<file path="src/rtl/mic_spi_capture.sv">
// SPI master for an ADCS7476-style 12-bit ADC.
// It starts a 16-clock frame every SAMPLE_DIV cycles and strobes out each 12-bit result.
module mic_spi_capture #(
  parameter int unsigned SCLK_DIV   = 50,
  parameter int unsigned SAMPLE_DIV = 5000
) (
  input  logic        clk,
  input  logic        reset,
  input  logic        miso,
  output logic        sclk,
  output logic        cs_n,
  output logic [11:0] sample,
  output logic        sample_valid,
  output logic        frame_err
);

  localparam int unsigned TW = $clog2(SAMPLE_DIV);
  localparam int unsigned HW = $clog2(SCLK_DIV);
  localparam int unsigned BW = 5;

  typedef enum logic [1:0] {IDLE, SHIFT, DONE} state_t;

  state_t          state_q, state_d;
  logic [TW-1:0]   timer_q, timer_d;
  logic [HW-1:0]   hcnt_q, hcnt_d;
  logic [BW-1:0]   bcnt_q, bcnt_d;
  logic [15:0]     shift_q, shift_d;
  logic            sync1_q, sync2_q;
  logic            sclk_q, sclk_d;
  logic            cs_n_q, cs_n_d;
  logic [11:0]     sample_q, sample_d;
  logic            valid_q, valid_d;
  logic            err_q, err_d;
  logic            half_tick;
  logic            timer_zero;

  assign half_tick  = (hcnt_q == HW'(SCLK_DIV - 1));
  assign timer_zero = (timer_q == '0);
  assign timer_d    = (timer_q == TW'(SAMPLE_DIV - 1)) ? '0 : timer_q + TW'(1);

  always_ff @(posedge clk or posedge reset) begin
    if (reset) state_q <= IDLE;
    else       state_q <= state_d;
  end

  always_comb begin
    state_d = state_q;
    case (state_q)
      IDLE:    if (timer_zero) state_d = SHIFT;
      // The 16th sclk rise ends the shifting phase
      SHIFT:   if (half_tick && !sclk_q && (bcnt_q == BW'(15))) state_d = DONE;
      DONE:    state_d = IDLE;
      default: state_d = IDLE;
    endcase
  end

  always_comb begin
    hcnt_d   = hcnt_q;
    bcnt_d   = bcnt_q;
    shift_d  = shift_q;
    sclk_d   = sclk_q;
    cs_n_d   = cs_n_q;
    sample_d = sample_q;
    valid_d  = 1'b0;
    err_d    = err_q;
    case (state_q)
      IDLE: begin
        if (timer_zero) begin
          cs_n_d = 1'b0;
          sclk_d = 1'b1;
          hcnt_d = '0;
          bcnt_d = '0;
        end
      end
      SHIFT: begin
        hcnt_d = half_tick ? '0 : hcnt_q + HW'(1);
        if (half_tick) begin
          sclk_d = ~sclk_q;
          // Capture on the edge that drives sclk high
          if (!sclk_q) begin
            bcnt_d  = bcnt_q + BW'(1);
            shift_d = {shift_q[14:0], sync2_q};
          end
        end
      end
      DONE: begin
        cs_n_d   = 1'b1;
        sclk_d   = 1'b1;
        sample_d = shift_q[11:0];
        valid_d  = 1'b1;
        err_d    = |shift_q[15:12];
      end
      default: ;
    endcase
  end

  always_ff @(posedge clk or posedge reset) begin
    if (reset) begin
      timer_q  <= '0;
      hcnt_q   <= '0;
      bcnt_q   <= '0;
      shift_q  <= '0;
      sync1_q  <= 1'b0;
      sync2_q  <= 1'b0;
      sclk_q   <= 1'b1;
      cs_n_q   <= 1'b1;
      sample_q <= '0;
      valid_q  <= 1'b0;
      err_q    <= 1'b0;
    end else begin
      timer_q  <= timer_d;
      hcnt_q   <= hcnt_d;
      bcnt_q   <= bcnt_d;
      shift_q  <= shift_d;
      sync1_q  <= miso;
      sync2_q  <= sync1_q;
      sclk_q   <= sclk_d;
      cs_n_q   <= cs_n_d;
      sample_q <= sample_d;
      valid_q  <= valid_d;
      err_q    <= err_d;
    end
  end

  assign sclk         = sclk_q;
  assign cs_n         = cs_n_q;
  assign sample       = sample_q;
  assign sample_valid = valid_q;
  assign frame_err    = err_q;

endmodule
</file>
<file path="config.mk">
export PLATFORM = ihp-sg13g2
export DESIGN_NAME = mic_spi_capture
export DESIGN_NICKNAME = d
export VERILOG_FILES = /design/src/rtl/mic_spi_capture.sv
export SDC_FILE = /design/constraint.sdc
export NUM_CORES = 1
export LEC_CHECK = 0
export ABC_CLOCK_PERIOD_IN_PS = 1600
export BUFFER_PORTS_ARGS = -buffer_cell sg13g2_buf_2
export CAP_MARGIN = 20
export CELL_PAD_IN_SITES_DETAIL_PLACEMENT = 1
export CELL_PAD_IN_SITES_GLOBAL_PLACEMENT = 1
export CORE_MARGIN = 25
export CORE_UTILIZATION = 49
export DETAILED_ROUTE_END_ITERATION = 7
export HOLD_SLACK_MARGIN = 0.08
export PLACE_DENSITY_LB_ADDON = 0.25
export SLEW_MARGIN = 0
export SYNTH_ARGS = -nofsm -noshare
export SYNTH_HDL_FRONTEND = slang
export SYNTH_SLANG_ARGS = --single-unit
export TNS_END_PERCENT = 30
</file>
<file path="constraint.sdc">
create_clock -name clk -period 1.6 [get_ports clk]
set_input_delay 0.24 -clock clk [delete_from_list [all_inputs] [get_ports clk]]
set_output_delay 0.24 -clock clk [all_outputs]
set_load 0.05 [all_outputs]
</file>
==> impl_summary.txt <==
----------------------------------------------------
[Clock tree]
  Insertion delay to the later sink of the worst-skew pair ... roughly 0.33 ns
  Total setup buffers inserted after CTS ... 0
  Cell at the root of the clock tree ... sg13g2_buf_4
  Sink Count ... 60
  Clock tree from TritonCTS ... built
  Number of levels the H-tree was split into ... 4
  TritonCTS buffer count ... 17
  Clock Pin Slew Worst Setup and Hold Paths ... approximately 0.03 ns
  Clock buffer depth ... 2

[Setup path]
  Cell with the biggest individual delay on the critical path ... sg13g2_nor4_2
  Data required time of the worst path ... between 1.5 and 2 ns
  Critical setup path kind ... register to register
  Series of cell instances along the critical path ... nand2b_2, nor4_2, buf_1, mux2_1
  Worst endpoint data arrival time ... approximately 1.4 ns
  Worst-path fanout max ... 7
  Setup crit end kind ... register
  CP peak stage delay ... slightly below 0.3 ns
  Critical path launch point type ... register

[Cells and area]
  Fill count ... about 550
  Final layout net count ... ~270
  Utilization after layout ... about three fifths
  Register area ... 2940 um^2
  Total area of multi-input combinational cells ... between 1500 and 2000 um^2
  Share of final-layout standard cells stronger than drive strength 1 ... between 15 and 20%
  Finished layout cell area ... between 5000 and 6000 um^2
  Area growth from synthesis to layout ... 13.1%
  Antenna diodes ... 0

[Routing]
  Count of nets left with antenna violations after detail routing ... 0
  Wire length reported by the detailed router ... around 7500 um
  Metal2 WL ... between 4000 and 5000 um
  Initial DRT Pass Iterations ... 4
  Detail-routed via count per cell ... 6.27
  Average routed wire per standard cell ... 27.9 um
  Number of DRC violations after detailed-routing iteration 0 ... 94
  Wire length on Metal4 ... 39 um
  Amount of wire on Metal3 after detailed routing ... between 2000 and 3000 um
  Vias ... about 1700
  DRC violations left ... 0

[STA]
  Final setup violation count ... 0
  RSZ-0062 raised after global routing ... false
  Number of max-fanout violations in the final report ... 1
  Worst slew pin tran ... around 0.35 ns
  Clock skew ... about 0.0025 ns
  Min cycle time layout ... roughly 1.2 ns
  Count of final max-slew check failures ... 0
  Upper clock frequency limit ... 0.829 GHz
  Max-slew headroom ... a little under nine tenths
  Final Hold Viols ... 0
  Share of the clock period used by the worst path after layout ... 75.4%
  Total negative setup slack ... 0 ns

[Logic synthesis]
  Cell taking the most area after synthesis ... sg13g2_dfrbpq_1
  Post-synthesis sequential area ratio ... between 60% and 70%
  Number of warnings issued by yosys ... 1
  Gate count of the mapped netlist ... 220
  Cell variety after synth ... 30
  Share of the synthesized area in the top cell type ... between 60% and 70%
  Post-Syn Nets ... 223
  Main area contributors after synthesis ... sg13g2_dfrbpq_1, sg13g2_mux2_1, sg13g2_nor2_1, sg13g2_xnor2_1, sg13g2_nand3_1
  Total of flip-flops plus latches after synthesis ... 60
  Post-synthesis cell area ... roughly 4800 um^2
  Average cell area after synthesis ... 21.8 um^2

[Run status]
  Status ... finished with violations
  Violations in the final reports ... max-fanout violations

[Global routing]
  Metal4 Usage GRT ... 0%
  All-Layer GR Usage ... between 5 and 6%
  Total global routing overflow ... 0
  Metal2 global-route usage ... 14.0%
  Initial antenna violation count ... 0
  Pin count of the biggest net entering global routing ... 17
  Metal3 usage ... 7.55%
  Number of global-route vias before repair ... between 1500 and 2000
  First-pass GRT wire length ... 12400 um
  Global routing's busiest layer ... Metal2

[Run]
  Max_cap viols ... 0

[Placed design]
  Number of port buffers ... 18
  Post-DP Area ... 4980 um^2
  Post-detailed-placement half-perimeter wirelength ... 5390 um
  Final estimated routing congestion in global placement ... 0.486

[Floorplanning]
  Boundary pin count ... 19
  Number of tapcells ... 0
  Area of the die ... 22200 um^2
  Standard cell core area ... a little over 9000 um^2
  Die Height ... about 150 um
  Starting Density ... between 50% and 60%
  Count of standard-cell rows ... 25
  Die X-Extent ... about 150 um

[Pwr]
  Design Power ... between 3 and 4 mW
  Static leakage ... ~250 nW
  Maximum VDD drop ... 2980 uV
  Pwr per Cell Area ... 593 nW/um^2

[Min path]
  Class of the worst hold path ... register to register

----------------------------------------------------
[timing repair]
action	in CTS	in global routing
hold buffers	1	0
endpoints found under the hold margin	1	0
gates resized for setup	0	0
[cell families after synthesis]
logic type | synth area share, %
AND/OR/NAND/NOR | 15.5
flip-flops | 61.4
multiplexers | 11.8
buffers and inverters | 3.60
AO/OA/AOI/OAI | 4.06
XOR/XNOR | 3.64
[state kept, by name, summed over array words and instances (netlist names)]
name / count
shift_q: 16
frame_err: 1
sclk: 1
sync2_q: 1
cs_n: 1
bcnt_q: 5
state_q: 2
sample: 12
hcnt_q: 6
sample_valid: 1
timer_q: 13
sync1_q: 1
[final timing paths]
path / start / end / slack [ns] / cells past startpoint
worst max-delay path: hcnt_q[0] / shift_q[0] / 0.39 / 4
worst min-delay path: sync1_q / sync2_q / 0.20 / 0
worst max register to register: hcnt_q[0] / shift_q[0] / 0.39 / 4
worst min register to register: sync1_q / sync2_q / 0.20 / 0
max in group asynchronous: reset / sample[8] / 0.93 / 4
min in group asynchronous: reset / shift_q[1] / 0.22 / 2
[report_power, final]
group	internal, mW	switching [mW]
Clock	0.759	0.415
Combinational	0.00724	0.0205
Sequential	2.01	0.000469
Total	2.77	0.436
[critical path: cells and delay by family (launching register included)]
| kind | cells | cell delay [ns] |
|---|---|---|
| simple gates | 2 | 0.40 |
| flops | 1 | 0.25 |
| buf+inv | 1 | 0.24 |
| mux | 1 | 0.20 |
[routing by layer]
layer   up-vias  part of all wire [%]
Metal1      913                     -
Metal3       10                    40
Metal4        0                  0.52
Metal5        -                     0
Metal2      757                    60
[synth_stat cells]
cell type         n
sg13g2_dfrbpq_1  60
sg13g2_mux2_1    31
sg13g2_nor2_1    18
sg13g2_inv_1     13
sg13g2_nand3_1   12
sg13g2_a21oi_1    9
sg13g2_xnor2_1    9
sg13g2_nand2_1    8
sg13g2_nor3_1     8
sg13g2_nand4_1    7
sg13g2_a21o_1     4
sg13g2_nand2b_1   4
sg13g2_nor4_1     4
sg13g2_o21ai_1    4
sg13g2_buf_1      3
sg13g2_buf_2      3
sg13g2_nor4_2     3
sg13g2_or4_1      3
sg13g2_xor2_1     3
sg13g2_buf_4      2
sg13g2_nand2b_2   2
sg13g2_or2_1      2
sg13g2_a221oi_1   1
sg13g2_a22oi_1    1
sg13g2_and3_1     1
sg13g2_and4_1     1
sg13g2_buf_8      1
sg13g2_nand3b_1   1
sg13g2_nor2b_1    1
sg13g2_or3_1      1
[cell type report]
| class | instances | area share, % |
|---|---|---|
| Inverter | 13 | 1.31 |
| Clock buffer | 17 | 7.24 |
| Multi-Input combinational cell | 138 | 30.9 |
| Clock inverter | 4 | 0.402 |
| Sequential cell | 60 | 54.3 |
| Timing Repair Buffer | 36 | 5.80 |
[cell usage in the layout, fill, tap and decap left out, drive strengths merged, types with 2 or more instances in the layout]
master  count
nand3      12
inv        17
nor2       18
o21ai       4
mux2       31
dfrbpq     60
nand2b      6
buf        52
nor4        7
nor3        8
a21oi       9
or2         2
xor2        3
nand2       8
or4         3
nand4       7
a21o        4
xnor2       9
[per-stage QoR]
stage	cells	hold WS [ns]	setup WS [ns]
after floorplan	220	0.184	0.0995
after global placement	246	0.187	0.436
after detailed placement	246	0.192	0.400
after CTS	268	0.200	0.388
after global routing	268	0.204	0.298
final	268	0.197	0.394
Note: power is estimated with default switching activity, not from simulation.
